<file path="config.mk">
export PLATFORM = ihp-sg13g2
export DESIGN_NAME = time_set_ctrl
export DESIGN_NICKNAME = d
export VERILOG_FILES = /design/src/rtl/time_set_ctrl.sv
export SDC_FILE = /design/constraint.sdc
export NUM_CORES = 1
export LEC_CHECK = 0
export BUFFER_PORTS_ARGS = -buffer_cell sg13g2_buf_2
export CAP_MARGIN = 20
export CORE_ASPECT_RATIO = 1.75
export CORE_UTILIZATION = 48
export CTS_CLUSTER_SIZE = 8
export DETAILED_ROUTE_END_ITERATION = 7
export GPL_ROUTABILITY_DRIVEN = 0
export PLACE_DENSITY = 0.7
export SYNTH_ARGS = -nofsm -noshare
export SYNTH_HDL_FRONTEND = slang
export SYNTH_SLANG_ARGS = --single-unit
</file>
<file path="constraint.sdc">
create_clock -name clk_i -period 2.3 [get_ports clk_i]
set_input_delay 0.23 -clock clk_i [delete_from_list [all_inputs] [get_ports clk_i]]
set_output_delay 0.23 -clock clk_i [all_outputs]
set_load 0.005 [all_outputs]
</file>
<file path="src/rtl/time_set_ctrl.sv">
`default_nettype none
// +----------------------------------------------------------------------------+
// | Module      : time_set_ctrl                                                |
// | Description : Mode/set controller for the watch time counters. Two         |
// |               push-buttons step RUN -> SET_HOUR -> SET_MIN -> COMMIT.      |
// |               The watch is frozen while editing and receives a one-cycle   |
// |               parallel load of the edited time on COMMIT.                  |
// | Revision    : 1.0 - initial release                                        |
// +----------------------------------------------------------------------------+
// | Ports                                                                      |
// |   clk_i          system clock                                              |
// |   rst_ni         asynchronous active-low reset                             |
// |   en_1hz_i       one-clock-wide 1 Hz tick                                  |
// |   btn_mode_i     mode button level (debounced, asynchronous to clk_i)      |
// |   btn_up_i       increment button level (debounced, asynchronous)          |
// |   hour_10_i ..   live BCD time digits from the watch                       |
// |   min_1_i                                                                  |
// |   run_en_o       1 = watch counts, 0 = watch frozen                        |
// |   load_o         one-cycle strobe: watch takes ld_* and clears seconds     |
// |   ld_*_o         edited time digits (meaningful whenever mode != RUN)      |
// |   mode_o         00 RUN, 01 SET_HOUR, 10 SET_MIN, 11 COMMIT                |
// |   blank_hour_o   blank the hour digits (blink while editing hours)         |
// |   blank_min_o    blank the minute digits (blink while editing minutes)     |
// +----------------------------------------------------------------------------+
module time_set_ctrl #(
  parameter int unsigned REPEAT_DLY = 25_000_000,
  parameter int unsigned REPEAT_PER = 5_000_000,
  parameter int unsigned TIMEOUT_S  = 10
) (
  input  logic       clk_i,
  input  logic       rst_ni,
  input  logic       en_1hz_i,
  input  logic       btn_mode_i,
  input  logic       btn_up_i,
  input  logic [1:0] hour_10_i,
  input  logic [3:0] hour_1_i,
  input  logic [2:0] min_10_i,
  input  logic [3:0] min_1_i,
  output logic       run_en_o,
  output logic       load_o,
  output logic [1:0] ld_hour_10_o,
  output logic [3:0] ld_hour_1_o,
  output logic [2:0] ld_min_10_o,
  output logic [3:0] ld_min_1_o,
  output logic [1:0] mode_o,
  output logic       blank_hour_o,
  output logic       blank_min_o
);

  localparam logic [1:0] S_RUN      = 2'b00;
  localparam logic [1:0] S_SET_HOUR = 2'b01;
  localparam logic [1:0] S_SET_MIN  = 2'b10;
  localparam logic [1:0] S_COMMIT   = 2'b11;

  localparam int unsigned CNT_MAX = (REPEAT_DLY > REPEAT_PER) ? REPEAT_DLY : REPEAT_PER;
  localparam int unsigned RPT_W   = $clog2(CNT_MAX + 1);
  localparam int unsigned TICK_W  = (TIMEOUT_S > 1) ? $clog2(TIMEOUT_S) : 1;

  localparam logic [RPT_W-1:0]  C_DLY       = RPT_W'(REPEAT_DLY);
  localparam logic [RPT_W-1:0]  C_PER       = RPT_W'(REPEAT_PER);
  localparam logic [TICK_W-1:0] C_TICK_LAST = TICK_W'(TIMEOUT_S - 1);

  // Button synchronisers and edge detectors
  logic mode_meta_q, mode_sync_q, mode_prev_q;
  logic up_meta_q, up_sync_q, up_prev_q;
  logic mode_edge, up_edge;

  always_ff @(posedge clk_i or negedge rst_ni) begin
    if (!rst_ni) begin
      mode_meta_q <= 1'b0;
      mode_sync_q <= 1'b0;
      mode_prev_q <= 1'b0;
      up_meta_q   <= 1'b0;
      up_sync_q   <= 1'b0;
      up_prev_q   <= 1'b0;
    end else begin
      mode_meta_q <= btn_mode_i;
      mode_sync_q <= mode_meta_q;
      mode_prev_q <= mode_sync_q;
      up_meta_q   <= btn_up_i;
      up_sync_q   <= up_meta_q;
      up_prev_q   <= up_sync_q;
    end
  end

  assign mode_edge = mode_sync_q & ~mode_prev_q;
  assign up_edge   = up_sync_q & ~up_prev_q;

  // State and datapath registers
  logic [1:0]        mode_q, mode_d;
  logic [1:0]        ld_hour_10_q, ld_hour_10_d;
  logic [3:0]        ld_hour_1_q, ld_hour_1_d;
  logic [2:0]        ld_min_10_q, ld_min_10_d;
  logic [3:0]        ld_min_1_q, ld_min_1_d;
  logic [RPT_W-1:0]  rpt_cnt_q, rpt_cnt_d;
  logic              rpt_active_q, rpt_active_d;
  logic [TICK_W-1:0] tick_q, tick_d;
  logic              blink_q, blink_d;

  logic set_q, set_d, state_chg;
  logic rpt_fire, timeout_hit, up_evt;
  logic hour_ok, min_ok;

  assign set_q     = (mode_q == S_SET_HOUR) || (mode_q == S_SET_MIN);
  assign set_d     = (mode_d == S_SET_HOUR) || (mode_d == S_SET_MIN);
  assign state_chg = (mode_d != mode_q);

  // First repeat after REPEAT_DLY held cycles, then one every REPEAT_PER
  assign rpt_fire = up_sync_q && set_q &&
                    (rpt_cnt_q == (rpt_active_q ? C_PER : C_DLY));

  // A button edge in the same cycle restarts the idle count instead
  assign timeout_hit = set_q && en_1hz_i && (tick_q == C_TICK_LAST) &&
                       !mode_edge && !up_edge;

  assign up_evt = up_edge | rpt_fire;

  assign hour_ok = (hour_1_i <= 4'd9) &&
                   ((hour_10_i < 2'd2) || ((hour_10_i == 2'd2) && (hour_1_i <= 4'd3)));
  assign min_ok  = (min_10_i <= 3'd5) && (min_1_i <= 4'd9);

  // FSM: state register
  always_ff @(posedge clk_i or negedge rst_ni) begin
    if (!rst_ni) begin
      mode_q <= S_RUN;
    end else begin
      mode_q <= mode_d;
    end
  end

  // FSM: next state (mode edge has priority over timeout)
  always_comb begin
    mode_d = mode_q;
    case (mode_q)
      S_RUN:      if (mode_edge) mode_d = S_SET_HOUR;
      S_SET_HOUR: begin
        if (mode_edge)        mode_d = S_SET_MIN;
        else if (timeout_hit) mode_d = S_RUN;
      end
      S_SET_MIN: begin
        if (mode_edge)        mode_d = S_COMMIT;
        else if (timeout_hit) mode_d = S_RUN;
      end
      default:    mode_d = S_RUN;
    endcase
  end

  // FSM: outputs
  always_comb begin
    run_en_o     = (mode_q == S_RUN);
    load_o       = (mode_q == S_COMMIT);
    mode_o       = mode_q;
    blank_hour_o = blink_q && (mode_q == S_SET_HOUR);
    blank_min_o  = blink_q && (mode_q == S_SET_MIN);
    ld_hour_10_o = ld_hour_10_q;
    ld_hour_1_o  = ld_hour_1_q;
    ld_min_10_o  = ld_min_10_q;
    ld_min_1_o   = ld_min_1_q;
  end

  // Datapath next-state
  always_comb begin
    ld_hour_10_d = ld_hour_10_q;
    ld_hour_1_d  = ld_hour_1_q;
    ld_min_10_d  = ld_min_10_q;
    ld_min_1_d   = ld_min_1_q;

    if ((mode_q == S_RUN) && mode_edge) begin
      ld_hour_10_d = hour_ok ? hour_10_i : 2'd0;
      ld_hour_1_d  = hour_ok ? hour_1_i  : 4'd0;
      ld_min_10_d  = min_ok  ? min_10_i  : 3'd0;
      ld_min_1_d   = min_ok  ? min_1_i   : 4'd0;
    end else if ((mode_q == S_SET_HOUR) && !state_chg && up_evt) begin
      if ((ld_hour_10_q == 2'd2) && (ld_hour_1_q == 4'd3)) begin
        ld_hour_10_d = 2'd0;
        ld_hour_1_d  = 4'd0;
      end else if (ld_hour_1_q == 4'd9) begin
        ld_hour_10_d = ld_hour_10_q + 2'd1;
        ld_hour_1_d  = 4'd0;
      end else begin
        ld_hour_1_d  = ld_hour_1_q + 4'd1;
      end
    end else if ((mode_q == S_SET_MIN) && !state_chg && up_evt) begin
      if (ld_min_1_q == 4'd9) begin
        ld_min_1_d  = 4'd0;
        ld_min_10_d = (ld_min_10_q == 3'd5) ? 3'd0 : ld_min_10_q + 3'd1;
      end else begin
        ld_min_1_d  = ld_min_1_q + 4'd1;
      end
    end

    // Hold counter restarts from 1 after each repeat so the period counts from the fire
    rpt_cnt_d    = rpt_cnt_q;
    rpt_active_d = rpt_active_q;
    if (!up_sync_q || !set_q || state_chg) begin
      rpt_cnt_d    = '0;
      rpt_active_d = 1'b0;
    end else if (rpt_fire) begin
      rpt_cnt_d    = RPT_W'(1);
      rpt_active_d = 1'b1;
    end else begin
      rpt_cnt_d    = rpt_cnt_q + RPT_W'(1);
    end

    tick_d = tick_q;
    if (!set_q || state_chg || mode_edge || up_edge) begin
      tick_d = '0;
    end else if (en_1hz_i) begin
      tick_d = tick_q + TICK_W'(1);
    end

    // Blink only lives inside SET states; leaving them forces it low
    blink_d = set_d ? (blink_q ^ (en_1hz_i & set_q)) : 1'b0;
  end

  always_ff @(posedge clk_i or negedge rst_ni) begin
    if (!rst_ni) begin
      ld_hour_10_q <= 2'd0;
      ld_hour_1_q  <= 4'd0;
      ld_min_10_q  <= 3'd0;
      ld_min_1_q   <= 4'd0;
      rpt_cnt_q    <= '0;
      rpt_active_q <= 1'b0;
      tick_q       <= '0;
      blink_q      <= 1'b0;
    end else begin
      ld_hour_10_q <= ld_hour_10_d;
      ld_hour_1_q  <= ld_hour_1_d;
      ld_min_10_q  <= ld_min_10_d;
      ld_min_1_q   <= ld_min_1_d;
      rpt_cnt_q    <= rpt_cnt_d;
      rpt_active_q <= rpt_active_d;
      tick_q       <= tick_d;
      blink_q      <= blink_d;
    end
  end

endmodule
`default_nettype wire
</file>
<file path="ihp-sg13g2_excerpts/config.mk">
# Excerpt of ihp-sg13g2/config.mk
# A value set with ?= is a default, which the design's own settings replace.
export DONT_USE_CELLS += \
sg13g2_lgcp_1 \
sg13g2_sighold \
sg13g2_slgcp_1 \
sg13g2_dfrbp_2
export IO_PLACER_V ?= Metal2
export IO_PLACER_H ?= Metal3
export CORE_MARGIN ?= 17.5
export PLACE_DENSITY ?= 0.65
export MIN_ROUTING_LAYER    ?= Metal2
export MAX_ROUTING_LAYER    ?= Metal5
</file>
<file path="ihp-sg13g2_excerpts/tech.lef">
# Excerpt of ihp-sg13g2/lef/sg13g2_tech.lef
LAYER Metal1
  TYPE ROUTING ;
  DIRECTION HORIZONTAL ;
  PITCH 0.42 ;
  WIDTH 0.16 ;
END Metal1
LAYER Metal2
  TYPE ROUTING ;
  DIRECTION VERTICAL ;
  PITCH 0.48 ;
  WIDTH 0.20 ;
END Metal2
LAYER Metal3
  TYPE ROUTING ;
  DIRECTION HORIZONTAL ;
  PITCH 0.42 ;
  WIDTH 0.20 ;
END Metal3
LAYER Metal4
  TYPE ROUTING ;
  DIRECTION VERTICAL ;
  PITCH 0.48 ;
  WIDTH 0.20 ;
END Metal4
LAYER Metal5
  TYPE ROUTING ;
  DIRECTION HORIZONTAL ;
  PITCH 0.42 ;
  WIDTH 0.20 ;
END Metal5
# Excerpt of ihp-sg13g2/lef/sg13g2_stdcell.lef
SITE CoreSite
  CLASS CORE ;
  SIZE 0.48 BY 3.78 ;
END CoreSite
</file>
<file path="ihp-sg13g2_excerpts/setRC.tcl">
# Excerpt of ihp-sg13g2/setRC.tcl
# Resistance in kohm and capacitance in pF, per um of wire. Final timing uses extracted values instead.
set_layer_rc -layer Metal2 -resistance 2.53519E-03 -capacitance 1.69121E-04
set_layer_rc -layer Metal3 -resistance 1.54329E-03 -capacitance 1.82832E-04
set_layer_rc -layer Metal4 -resistance 6.31424E-04 -capacitance 1.66454E-04
set_layer_rc -layer Metal5 -resistance 6.84051E-04 -capacitance 8.57431E-05
set_wire_rc -signal -resistance 2.07259E-03 -capacitance 1.73072E-04
set_wire_rc -clock -resistance 2.48603E-03 -capacitance 1.44812E-04
</file>
<file path="ihp-sg13g2_excerpts/cells.lib">
/* Parts of the Liberty data used for synthesis and timing (excerpt, values as in the source). It
   holds, for a selection of cell families, the type with the most total area after synthesis (run
   1). Some cells of the worst setup path after synthesis (run 1) are included. Delay tables are
   given for some arcs of that path, cut to the rows and columns near its slews and loads. Where
   several tables fit an arc's edges, the slowest sets its delay; tables that set no delay on this
   path are left out. Everything else is left out. */
/* ihp-sg13g2/lib/sg13g2_stdcell_typ_1p20V_25C.lib */
library (sg13g2_stdcell_typ_1p20V_25C) {
  delay_model : table_lookup;
  capacitive_load_unit (1,pf);
  leakage_power_unit : "1pW";
  time_unit : "1ns";
  voltage_unit : "1V";
  nom_temperature : 25;
  nom_voltage : 1.2;
  operating_conditions (sg13g2_stdcell_typ_1p20V_25C) {
    process : 1;
    temperature : 25;
    voltage : 1.2;
  }
  lu_table_template (TIMING_DELAY_7x7ds1) {
    variable_1 : input_net_transition;
    variable_2 : total_output_net_capacitance;
  }
  cell (sg13g2_and4_2) {
    area : 16.3296;
    pin (X) {
      direction : "output";
      function : "(A*B*C*D)";
      timing () {
        related_pin : "B";
        timing_sense : positive_unate;
        timing_type : combinational;
        cell_rise (TIMING_DELAY_7x7ds1) {
          index_1 ("0.0186, 0.0966");
          index_2 ("0.001, 0.0468");
          values ( \
            "0.155848, 0.25536", \
            "0.186775, 0.286222" \
          );
        }
      }
    }
    pin (A) {
      direction : "input";
      capacitance : 0.00237367;
    }
    pin (B) {
      direction : "input";
      capacitance : 0.00249258;
    }
    pin (C) {
      direction : "input";
      capacitance : 0.00249039;
    }
    pin (D) {
      direction : "input";
      capacitance : 0.0024971;
    }
  }
  cell (sg13g2_dfrbpq_1) {
    area : 48.9888;
    cell_leakage_power : 510.516;
    pin (Q) {
      direction : "output";
      function : "IQ";
      timing () {
        related_pin : "CLK";
        timing_sense : non_unate;
        timing_type : rising_edge;
        cell_rise (TIMING_DELAY_7x7ds1) {
          index_1 ("0.0186, 0.0966");
          index_2 ("0.001, 0.0234");
          values ( \
            "0.156312, 0.221556", \
            "0.193883, 0.259702" \
          );
        }
      }
    }
    pin (CLK) {
      direction : "input";
      capacitance : 0.00276968;
    }
    pin (D) {
      direction : "input";
      capacitance : 0.00141962;
    }
    pin (RESET_B) {
      direction : "input";
      capacitance : 0.00508666;
    }
    ff (IQ,IQN) {
      clear : "RESET_B'";
      clocked_on : "CLK";
      next_state : "D";
    }
  }
  cell (sg13g2_nand3_1) {
    area : 9.072;
    pin (Y) {
      direction : "output";
      function : "!(A*B*C)";
      timing () {
        related_pin : "C";
        timing_sense : negative_unate;
        timing_type : combinational;
        cell_fall (TIMING_DELAY_7x7ds1) {
          index_1 ("0.0186, 0.0966");
          index_2 ("0.001, 0.0234");
          values ( \
            "0.0571511, 0.192513", \
            "0.0828929, 0.223763" \
          );
        }
      }
    }
    pin (A) {
      direction : "input";
      capacitance : 0.00287977;
    }
    pin (B) {
      direction : "input";
      capacitance : 0.00300949;
    }
    pin (C) {
      direction : "input";
      capacitance : 0.00297917;
    }
  }
  cell (sg13g2_nor2_1) {
    area : 7.2576;
    cell_leakage_power : 82.9235;
    pin (Y) {
      direction : "output";
      function : "!(A+B)";
    }
    pin (A) {
      direction : "input";
      capacitance : 0.00304068;
    }
    pin (B) {
      direction : "input";
      capacitance : 0.00291906;
    }
  }
  cell (sg13g2_nor4_2) {
    area : 21.7728;
    pin (Y) {
      direction : "output";
      function : "!(A+B+C+D)";
      timing () {
        related_pin : "C";
        timing_sense : negative_unate;
        timing_type : combinational;
        cell_rise (TIMING_DELAY_7x7ds1) {
          index_1 ("0.0966, 0.174");
          index_2 ("0.001, 0.0468");
          values ( \
            "0.115165, 0.392629", \
            "0.13108, 0.416917" \
          );
        }
      }
    }
    pin (A) {
      direction : "input";
      capacitance : 0.00575888;
    }
    pin (B) {
      direction : "input";
      capacitance : 0.00571716;
    }
    pin (C) {
      direction : "input";
      capacitance : 0.00567206;
    }
    pin (D) {
      direction : "input";
      capacitance : 0.00553397;
    }
  }
  cell (sg13g2_xnor2_1) {
    area : 14.5152;
    cell_leakage_power : 194.767;
    pin (Y) {
      direction : "output";
      function : "!(A^B)";
    }
    pin (A) {
      direction : "input";
      capacitance : 0.00562179;
    }
    pin (B) {
      direction : "input";
      capacitance : 0.00508831;
    }
  }
  cell (sg13g2_xor2_1) {
    area : 14.5152;
    pin (X) {
      direction : "output";
      function : "(A^B)";
      timing () {
        related_pin : "B";
        timing_sense : positive_unate;
        timing_type : combinational;
        when : "!A";
        cell_fall (TIMING_DELAY_7x7ds1) {
          index_1 ("0.0186, 0.0966, 0.174");
          index_2 ("0.001, 0.0234");
          values ( \
            "0.0809645, 0.141876", \
            "0.112178, 0.174534", \
            "0.133433, 0.197358" \
          );
        }
      }
    }
    pin (A) {
      direction : "input";
      capacitance : 0.00574527;
    }
    pin (B) {
      direction : "input";
      capacitance : 0.00513561;
    }
  }
}
</file>
* Use of the excerpt's cells after synthesis (run 1)
** Cells by type
- dfrbpq_1 :: number 52, area of all instances 2547.4 um2
- nor2_1 :: number 43, area of all instances 312.1 um2
- xnor2_1 :: number 17, area of all instances 246.8 um2
- xor2_1 :: number 17, area of all instances 246.8 um2
- nand3_1 :: number 14, area of all instances 127.0 um2
- nor4_2 :: number 1, area of all instances 21.8 um2
- and4_2 :: number 1, area of all instances 16.3 um2
- other types (22) :: number 153, area of all instances 1398.5 um2
- total :: number 298, area of all instances 4916.6 um2

* Worst setup path after synthesis (run 1), arc by arc
OpenSTA, ideal clock, no wires.
** Start of the path
- Path type :: register to register
- Launch clock arrival :: 0.0000 ns
** Arcs
- dfrbpq_1 :: arc CLK -> Q, edges rise -> rise, input transition 0.0000 ns, fanout 6, output load 0.0198 pF, cell delay 0.2020 ns
- and4_2 :: arc B -> X, edges rise -> rise, input transition 0.0894 ns, fanout 4, output load 0.0139 pF, cell delay 0.2119 ns
- nand3_1 :: arc C -> Y, edges rise -> fall, input transition 0.0634 ns, fanout 4, output load 0.0146 pF, cell delay 0.1560 ns
- nor4_2 :: arc C -> Y, edges fall -> rise, input transition 0.1469 ns, fanout 7, output load 0.0238 pF, cell delay 0.2661 ns
- nand4_1 :: arc C -> Y, edges rise -> fall, input transition 0.2660 ns, fanout 1, output load 0.0050 pF, cell delay 0.1751 ns
- xor2_1 :: arc B -> X, edges fall -> fall, input transition 0.1146 ns, fanout 1, output load 0.0055 pF, cell delay 0.1296 ns
- nor2_2 :: arc B -> Y, edges fall -> rise, input transition 0.0681 ns, fanout 1, output load 0.0014 pF, cell delay 0.0455 ns
** End of the path
- Data arrival time :: 1.1862 ns
- Required time :: 2.1797 ns
- Path slack :: 0.9935 ns

==> results of run 1 <==
[cell type report]
type                            count  area, µm²
Timing Repair Buffer               50        430
Inverter                           14       76.2
Clock inverter                      4       21.8
Sequential cell                    52       2550
Clock buffer                        9        131
Fill cell                         610       4580
Multi-Input combinational cell    226       2250
[metal layers]
metal	vias to the layer above	global-route usage	share of wire
Metal4	0	0.000505	0.037
Metal3	65	0.0901	0.38
Metal1	1179	-	-
Metal2	1022	0.192	0.58
Metal5	-	0	0
[registers in the layout, indices dropped and copies added, names as in the netlist]
signal	count
ld_hour_10_o	2
mode_sync_q	1
ld_hour_1_o	4
up_sync_q	1
mode_prev_q	1
mode_meta_q	1
mode_o	2
rpt_cnt_q	25
blink_q	1
tick_q	4
ld_min_1_o	4
up_meta_q	1
ld_min_10_o	3
up_prev_q	1
rpt_active_q	1
[worst register-to-register path, stage by stage (launching register included)]
cell	delay [ns]
dfrbpq_1	0.23
nand4_1	0.17
nor3_1	0.12
and4_1	0.20
a22oi_1	0.22
or2_1	0.22
nor4_1	0.19
or3_1	0.14
[cell families (layout without fill, tap and decap cells)]
| kind of cell | after synthesis | in the layout | synth area share |
|---|---|---|---|
| xor+xnor | 34 | 34 | 0.100 |
| compound gates | 41 | 41 | 0.0818 |
| mux | 2 | 2 | 0.00738 |
| buf+inv | 20 | 77 | 0.0247 |
| simple gates | 149 | 149 | 0.268 |
| flops | 52 | 52 | 0.518 |
[report_power, final]
part           switching (µW)  internal, µW
clock                     187           149
combinational             245           214
sequential                113          1410
total                     546          1770
[worst max path at each step]
stage / from / end / slack (ns)
2_1_floorplan: rpt_cnt_q[0] / rpt_cnt_q[24] / 0.99
3_3_place_gp: en_1hz_i / ld_hour_1_o[3] / 0.72
3_5_place_dp: en_1hz_i / ld_hour_1_o[3] / 0.69
4_1_cts: rpt_cnt_q[18] / ld_min_1_o[1] / 0.73
5_1_grt: rpt_cnt_q[20] / ld_min_1_o[1] / 0.55
6_report: rpt_cnt_q[18] / ld_min_1_o[1] / 0.69
[metrics by stage]
step / util / setup slack [ns]
floorplan: - / 0.993
global placement: 0.528 / 0.721
detailed placement: 0.528 / 0.693
CTS: 0.544 / 0.732
global route: 0.544 / 0.554
finish: 0.544 / 0.695
[placed cells by master (no fill, tap or decap)]
cell type / n
nor2_1: 43
and2_1: 11
and4_2: 1
nand2b_1: 7
nor3_1: 8
nand3_1: 14
nand2_1: 28
and3_1: 1
buf_4: 9
a21o_1: 2
xnor2_1: 17
and4_1: 2
buf_2: 37
nor4_1: 12
nor4_2: 1
or3_1: 2
nor2_2: 1
mux2_1: 2
a21oi_1: 12
xor2_1: 17
nor2b_1: 4
a22oi_1: 10
dfrbpq_1: 52
o21ai_1: 16
or2_1: 3
a221oi_1: 1
nand3b_1: 4
nand4_1: 7
inv_1: 18
buf_1: 13
[cell usage after synthesis, types with 2 or more instances]
cell | n | share of area
dfrbpq_1 | 52 | 0.52
nor2_1 | 43 | 0.063
nand2_1 | 28 | 0.041
xnor2_1 | 17 | 0.050
xor2_1 | 17 | 0.050
o21ai_1 | 16 | 0.030
inv_1 | 14 | 0.015
nand3_1 | 14 | 0.026
a21oi_1 | 12 | 0.022
nor4_1 | 12 | 0.027
and2_1 | 11 | 0.020
a22oi_1 | 10 | 0.022
nor3_1 | 8 | 0.015
nand2b_1 | 7 | 0.013
nand4_1 | 7 | 0.015
buf_1 | 5 | 0.0074
nand3b_1 | 4 | 0.010
nor2b_1 | 4 | 0.0074
or2_1 | 3 | 0.0055
a21o_1 | 2 | 0.0052
and4_1 | 2 | 0.0059
mux2_1 | 2 | 0.0074
or3_1 | 2 | 0.0052
==> run_results.csv, run 1 <==
group,metric,value,unit
outcome,status,"complete, no violations",
synthesis,yosysWarnings,1,
detailed_routing,drcViolationCount,0,
synthesis,avgSynthCellArea,16.5,µm²
clock_network,clk_latency,0.23,ns
detailed_routing,antenna_left,0,
detailed_routing,metal2_length,5.08,mm
final_layout,final_cell_area,0.00545,mm²
detailed_routing,metal4_length,318,µm
setup_path,end_kind,"flip-flop",
grt,grt_usage,0.0676,
timing,grt_setup_unrepaired,"no",
final_layout,diodes,0,
detailed_routing,vias,2266,
setup_path,crit_required,2.42,ns
timing,min_period,1.61,ns
place,port_buffers,36,
setup_path,rr_worst_depth,7,
setup_path,rr_endpoint,"ld_min_1_o[1]",
floorplanning,fp.dieW,112,µm
floorplanning,die_area,0.0188,mm²
clock_network,clk_pin_slew,0.05,ns
grt,antenna_found_initial,0,
place,placed_area,0.00530,mm²
setup_path,cp-start-kind,"flip-flop",
setup_path,slowest_stage,"dfrbpq_1",
final_layout,area_delta_synth_final,10.9,%
clock_network,cts_tree,"done",
power,p_leak,0.296,µW
power,powerDensity,425,mW/mm²
min_path,min_to,"mode_meta_q",
floorplanning,initial_core_util,0.490,
clock_network,cts_setup_buffers,0,
timing,fmax,623,MHz
clock_network,h-tree-depth,3,
floorplanning,ios,37,
floorplanning,row_count,35,
detailed_routing,routedWlPerCell,24.5,µm
setup_path,crit_family,"simple AND/OR/NAND/NOR gates",
setup_path,rrSetupSlack,0.69,ns
synthesis,synth_nets,316,
timing,setup_viol,0,
timing,slew_viol_final,0,
setup_path,slowest_delay,0.23,ns
detailed_routing,metal3_wirelength,3.30,mm
clock_network,hold_buffers,0,
power,vdd_drop_max,0.00521,V
synthesis,synth_area,0.00492,mm²
power,fin_total_pwr,2320,µW
setup_path,cp_num_cells,7,
timing,worst_pin_slew,0.419,ns
final_layout,drive_above_1_share,0.138,
setup_path,critPathBufInv,0,
synthesis,ys.flop_type,"dfrbpq_1",
final_layout,nNetsFinal,371,
grt,grt-ovfl-total,0,
setup_path,crit_type,"reg -> reg",
floorplanning,coreArea,0.0100,mm²
synthesis,ys_seq_area_frac,0.518,
timing,period_share,0.698,
min_path,min_path_cells,1,
synthesis,ys_types,29,
setup_path,cp_cell_sequence,"nand4_1 > nor3_1 > and4_1 > a22oi_1 > or2_1 > nor4_1 > or3_1",
clock_network,ctsLongestPathBuffers,2,
grt,grt_pass1_vias,2285,
grt,grt_max_degree,9,
synthesis,synth-seq-cells,52,
clock_network,postCtsResizedCells,0,
place,dpl.hpwl,6.90,mm
timing,maxSlewHeadroom,0.833,
clock_network,cts_root_buffer,"buf_4",
min_path,hp-class,"in -> reg",
grt,grt_pass1_wl,14.3,mm
synthesis,syn_inst,298,
place,placed_cells,342,
setup_path,crit_arrival,1.72,ns
detailed_routing,drtIter0Drc,130,
setup_path,r2r-start,"rpt_cnt_q[18]",
setup_path,crit_fanout,8,
final_layout,final_cell_count_no_fill,355,
timing,hold_violations,0,
run,maxCapViolations,0,
min_path,hold_path.startpoint,"btn_mode_i",
detailed_routing,viasPerCell,6.38,
timing,finalSetupTns,0,ns
detailed_routing,drt-total-wl,8.69,mm
timing,hold-worst-slack,0.0844,ns
clock_network,numClockSinks,52,
detailed_routing,first_pass_iters,4,
timing,drv_fanout,0,
timing,clock_skew,0.00320,ns
floorplanning,die_h,169,µm
floorplanning,taps,0,
clock_network,numCtsBuffers,9,
Power figures use the tool's default switching activity.
==> inputs of run 2 (changes only) <==
ABC_AREA = 1   (was unset)
clock period = 1.49 ns   (was 2.3 ns; I/O delays follow)
==> run 2 against run 1 <==
The flow now finishes with violations (setup timing). Worst setup slack worse by 0.73 ns. Routed wire length is 6.5% lower. Final cell count is 14% higher. Non-clock buffer count is 25 higher. Clock skew is 0.0032 ns higher.
==> run_results.csv, run 2 <==
group,metric,value,unit
outcome,status,"finished, violations left",
outcome,violations,"setup timing",
setup_path,startpoint,"rpt_cnt_q[0]",
synthesis,synth_area,0.00472,mm²
clock_network,ctsLongestPathBuffers,2,
grt,grt_max_degree,9,
floorplanning,die_h,166,µm
final_layout,drive_above_1_share,0.216,
floorplanning,fp.dieW,110,µm
synthesis,synth_top_area_share,0.539,
final_layout,largest_register,"rpt_cnt_q",
floorplanning,coreArea,0.00956,mm²
grt,antenna_found_initial,0,
setup_path,crit_fanout,4,
floorplanning,row_count,34,
synthesis,yosys-top-cells-area,"dfrbpq_1 (54%), nand2_1 (7.2%), nor2_1 (7.2%), nor3_1 (6.1%), inv_1 (5.5%)",
timing,hold_violations,0,
final_layout,nNetsFinal,419,
timing,clock_skew,0.00642,ns
synthesis,synth_most_common_cell,"dfrbpq_1",
final_layout,area_delta_synth_final,19.5,%
timing,drv_fanout,0,
detailed_routing,routedWlPerCell,20.2,µm
clock_network,clk_latency,0.23,ns
floorplanning,taps,0,
setup_path,rrSetupSlack,-0.03,ns
detailed_routing,viasPerCell,5.67,
timing,fmax,658,MHz
synthesis,synth_common_cells,"dfrbpq_1 (52), inv_1 (48), nand2_1 (47), nor2_1 (47), nor3_1 (32)",
power,powerDensity,628,mW/mm²
clock_network,cts_tree,"done",
timing,worst_pin_slew,0.208,ns
setup_path,rr_endpoint,"rpt_cnt_q[24]",
detailed_routing,first_pass_iters,4,
power,p_leak,0.272,µW
setup_path,crit_arrival,1.64,ns
synthesis,syn_inst,317,
final_layout,largest_register_ffs,25,
grt,grt_pass1_wl,13.2,mm
place,port_buffers,36,
timing,maxSlewHeadroom,0.917,
setup_path,rr_worst_depth,11,
power,vdd_drop_max,0.00325,V
min_path,hp-class,"in -> async",
clock_network,cts_root_buffer,"buf_4",
setup_path,setup.worst_path.end,"rpt_cnt_q[24]",
grt,grt_pass1_vias,2220,
final_layout,layout_common_cells,"inv_1 (51), dfrbpq_1 (49), nand2_1 (41), buf_2 (41), nor2_1 (40)",
synthesis,ys_types,25,
floorplanning,initial_core_util,0.494,
synthesis,ys_seq_area_frac,0.539,
place,dpl.hpwl,6.37,mm
setup_path,crit_required,1.61,ns
synthesis,synth-seq-cells,52,
final_layout,diodes,0,
detailed_routing,antenna_left,0,
detailed_routing,drtIter0Drc,159,
synthesis,yosysTopAreaCell,"dfrbpq_1",
setup_path,crit_type,"reg -> reg",
timing,setup_viol,3,
timing,min_period,1.52,ns
run,maxCapViolations,0,
timing,hold-worst-slack,0.107,ns
grt,grt_usage,0.0632,
floorplanning,ios,37,
grt,grt-ovfl-total,0,
setup_path,r2r-start,"rpt_cnt_q[0]",
detailed_routing,drcViolationCount,0,
detailed_routing,drt-total-wl,8.13,mm
synthesis,synth_nets,335,
clock_network,clk_pin_slew,0.05,ns
clock_network,numClockSinks,52,
timing,finalSetupTns,-0.0424,ns
setup_path,end_kind,"flip-flop",
synthesis,ys.flop_type,"dfrbpq_1",
clock_network,h-tree-depth,3,
synthesis,avgSynthCellArea,14.9,µm²
clock_network,numCtsBuffers,9,
floorplanning,die_area,0.0183,mm²
detailed_routing,vias,2286,
final_layout,layout_commonest_cell,"inv_1",
timing,fin_ws,-0.0303,ns
timing,period_share,1.02,
synthesis,yosysWarnings,1,
setup_path,cp-start-kind,"flip-flop",
timing,slew_viol_final,0,
timing,grt_setup_unrepaired,"yes",
## run 2: cell types whose count changed after synthesis, moves of 7 or more
| cell | before | now |
|---|---|---|
| inv_1 | 14 | 48 |
| and2_1 | 11 | 4 |
| nor4_1 | 12 | 2 |
| nand2_1 | 28 | 47 |
| nor3_1 | 8 | 32 |
| xnor2_1 | 17 | 4 |
| xor2_1 | 17 | 2 |
## run 2: per-stage QoR
stage	util	instances	power [µW]	instance area, µm²	setup WS (ns)
6_report	0.591	403	3550	5650	-0.0303
3_5_place_dp	0.549	379	3030	5250	-0.0138
3_3_place_gp	0.549	379	3020	5250	-0.00451
5_1_grt	0.591	403	3730	5650	-0.139
2_1_floorplan	-	317	2710	4730	-0.0991
4_1_cts	0.568	394	3540	5430	-0.0435
## run 2: critical path, stage by stage (launching register included)
cell	delay (ns)
dfrbpq_2	0.20
nand2_2	0.07
nor3_2	0.09
nand4_1	0.16
nor3_2	0.11
nand4_1	0.16
nor3_2	0.12
nand3_1	0.13
nor3_2	0.17
nand2_2	0.09
nand2b_2	0.03
nor2b_2	0.09
## run 2: logic make-up after synthesis
kind of cell           after synthesis  share of synthesized area
buffers and inverters               51                     0.0599
XOR/XNOR                             6                     0.0184
flip-flops                          52                      0.539
multiplexers                         1                    0.00384
AND/OR/NAND/NOR                    169                      0.302
AO/OA/AOI/OAI                       38                     0.0764
## run 2: per-layer routing
layer	up-vias	global-route usage	routed length, µm
Metal3	23	0.0852	3070
Metal5	-	0	7
Metal1	1247	-	-
Metal4	3	0	91
Metal2	1013	0.180	4960
## run 2: how the worst min path moves through the flow
| stage | start | end | slack, ns | cells past startpoint |
|---|---|---|---|---|
| floorplan | btn_mode_i | mode_meta_q | 0.18 | 0 |
| global placement | mode_meta_q | mode_sync_q | 0.18 | 0 |
| detailed placement | mode_meta_q | mode_sync_q | 0.19 | 0 |
| CTS | rst_ni | rpt_cnt_q[8] | 0.1 | 1 |
| global route | rst_ni | rpt_cnt_q[8] | 0.09 | 1 |
| finish | rst_ni | rpt_cnt_q[8] | 0.11 | 1 |
## run 2: timing repair
item,in CTS,in global routing
gates resized for setup,0,32
pin swaps,0,7
endpoints found under the hold margin,2,0
hold buffers,2,0
setup endpoints to repair,8,34
setup buffers,0,9
## run 2: power breakdown
group	total, µW	internal (µW)	switching, µW
Sequential	2270	2150	124
Clock	515	231	285
Combinational	762	350	411
Total	3550	2730	820
## run 2: layout make-up
class | instances | area [µm²]
fill | 521 | 3920
multi-input combinational | 214 | 2000
clock buffer | 9 | 131
clock inverter | 4 | 21.8
timing repair buffer | 75 | 668
inverter | 49 | 274
sequential | 52 | 2550
==> inputs of run 3 (changes only) <==
CORE_UTILIZATION = 30   (was 48)
PLACE_DENSITY = unset   (was 0.7)
==> run 3 against run 2 <==
The flow still finishes with violations (setup timing). Sequential share of layout area decreased by 0.68 points. Sequential power about the same. Final cell count is 2.5% higher. Clock skew is 0.0026 ns lower. Register-to-register slack lost 0.04 ns. Count of clock-buffer cells in the layout is the same. Hold slack worse by 0.050 ns. Worst setup slack got worse by 0.037 ns. Combinational power shrank 2%. Power up 8.4%. First-iteration DRC count decreased by 22%. Clock power increased by 58%. Critical path type unchanged. Critical endpoint unchanged.
==> run_results.csv, run 3 (synthesis results as in run 2) <==
group,metric,value,unit
clock_network,ctsLongestPathBuffers,2,
power,fin_total_pwr,3840,µW
power,power.switching,887,µW
grt,antenna_found_initial,0,
grt,grt_pass1_vias,2315,
outcome,status,"finished, violations left",
power,powerDensity,670,mW/mm²
power,switching_share,0.231,
final_layout,nNetsFinal,429,
timing,fmax,642,MHz
run,maxCapViolations,0,
outcome,violations,"setup timing",
timing,period_share,1.05,
detailed_routing,routedWlPerCell,21.3,µm
floorplanning,die_h,201,µm
clock_network,h-tree-depth,3,
detailed_routing,drtIter0Drc,124,
floorplanning,taps,0,
timing,grt_setup_unrepaired,"yes",
final_layout,final_cell_count_no_fill,413,
final_layout,diodes,0,
timing,setup_viol,4,
setup_path,end_kind,"flip-flop",
clock_network,numCtsBuffers,9,
power,pwr-share-comb,0.194,
power,p_leak,0.625,µW
final_layout,largest_register_ffs,25,
setup_path,crit_fanout,4,
floorplanning,die_area,0.0261,mm²
min_path,hp-class,"in -> reg",
setup_path,cp-start-kind,"flip-flop",
detailed_routing,antenna_left,0,
floorplanning,fp.dieW,130,µm
clock_network,hold_buffers,0,
clock_network,clk_latency,0.18,ns
detailed_routing,first_pass_iters,5,
final_layout,layout_commonest_cell,"inv_1",
timing,maxSlewHeadroom,0.908,
detailed_routing,viasPerCell,5.62,
detailed_routing,vias,2323,
grt,grt_pass1_wl,14.1,mm
grt,grt_usage,0.0483,
setup_path,crit_required,1.55,ns
power,seqPwrFrac,0.595,
detailed_routing,drt-total-wl,8.82,mm
timing,min_period,1.56,ns
power,p_int,2960,µW
timing,fin_ws,-0.0678,ns
timing,worst_pin_slew,0.230,ns
final_layout,area_delta_synth_final,21.4,%
timing,drv_fanout,0,
clock_network,cts_tree,"done",
setup_path,crit_type,"reg -> reg",
place,port_buffers,36,
timing,clock_skew,0.00386,ns
clock_network,cts_root_buffer,"buf_8",
final_layout,largest_register,"rpt_cnt_q",
timing,slew_viol_final,0,
setup_path,crit_arrival,1.62,ns
floorplanning,row_count,43,
final_layout,drive_above_1_share,0.201,
detailed_routing,drcViolationCount,0,
power,vdd_drop_max,0.00560,V
floorplanning,ios,37,
place,placed_cells,390,
place,dpl.hpwl,6.84,mm
clock_network,clk_pin_slew,0.03,ns
final_layout,layout_common_cells,"inv_1 (51), dfrbpq_1 (48), nand2_1 (45), buf_2 (44), nor2_1 (41)",
timing,hold_violations,0,
floorplanning,coreArea,0.0154,mm²
clock_network,numClockSinks,52,
power,power_frac_clock,0.211,
floorplanning,initial_core_util,0.307,
grt,grt-ovfl-total,0,
grt,grt_max_degree,9,
run 3: worst paths after layout:
path | from | end | slack [ns] | cells past startpoint
setup / recovery | rpt_cnt_q[0] | rpt_cnt_q[24] | -0.07 | 11
hold / removal | btn_mode_i | mode_meta_q | 0.06 | 1
setup reg to reg | rpt_cnt_q[0] | rpt_cnt_q[24] | -0.07 | 11
hold reg to reg | mode_meta_q | mode_sync_q | 0.19 | 0
max in group asynchronous | rst_ni | rpt_active_q | 0.89 | 3
min in group asynchronous | rst_ni | rpt_cnt_q[1] | 0.23 | 1
run 3: repair_timing:
| item | in CTS | in global routing |
|---|---|---|
| hold endpoints to repair | 0 | 0 |
| resized for setup | 1 | 22 |
| pin swaps | 1 | 2 |
| setup buffers | 1 | 9 |
| endpoints found under the setup margin | 5 | 37 |
run 3: worst max-delay path, stage by stage, from the launching register on:
cell and delay [ns]:
dfrbpq_2 0.20, nand2_2 0.07, nor3_2 0.09, nand4_1 0.15, nor3_2 0.10, nand4_1 0.18
nor3_2 0.13, nand3_1 0.15, nor3_2 0.17, nand2_2 0.09, nand2b_2 0.03, nor2b_2 0.09
run 3: area by class of cell:
class                   count  area [µm²]
fillers                   997        9630
flip-flops and latches     52        2550
multi-input cells         214        1960
repair buffers             85         719
inverters                  49         270
clock buffers               9         212
clock inverters             4        21.8
run 3: stage by stage:
stage	utilization	worst slack (ns)	cell area [µm²]	hold slack, ns	TNS (ns)
after floorplan	-	-0.0991	4730	0.181	-0.159
after global placement	0.348	0.0103	5340	0.184	0
after detailed placement	0.348	-0.0117	5340	0.186	-0.0327
after CTS	0.363	-0.0228	5590	0.0506	-0.0228
after global routing	0.373	-0.175	5740	0.0418	-1.74
final	0.373	-0.0678	5740	0.0574	-0.128
run 3: power groups by stage:
stage                     sequential [µW]  clock [µW]  combinational, µW
final                                2290         812                747
after detailed placement             2300           0                741
after global routing                 2310         876                852
after CTS                            2280         827                746
after floorplan                      2280           0                425
after global placement               2300           0                731
run 3: layer usage:
layer,up-vias,part of all wire,track usage,wire [µm]
Metal1,1274,-,-,-
Metal2,1008,0.59,0.143,5240
Metal3,41,0.38,0.0619,3350
Metal5,-,0,0,0
Metal4,0,0.026,0.000555,227
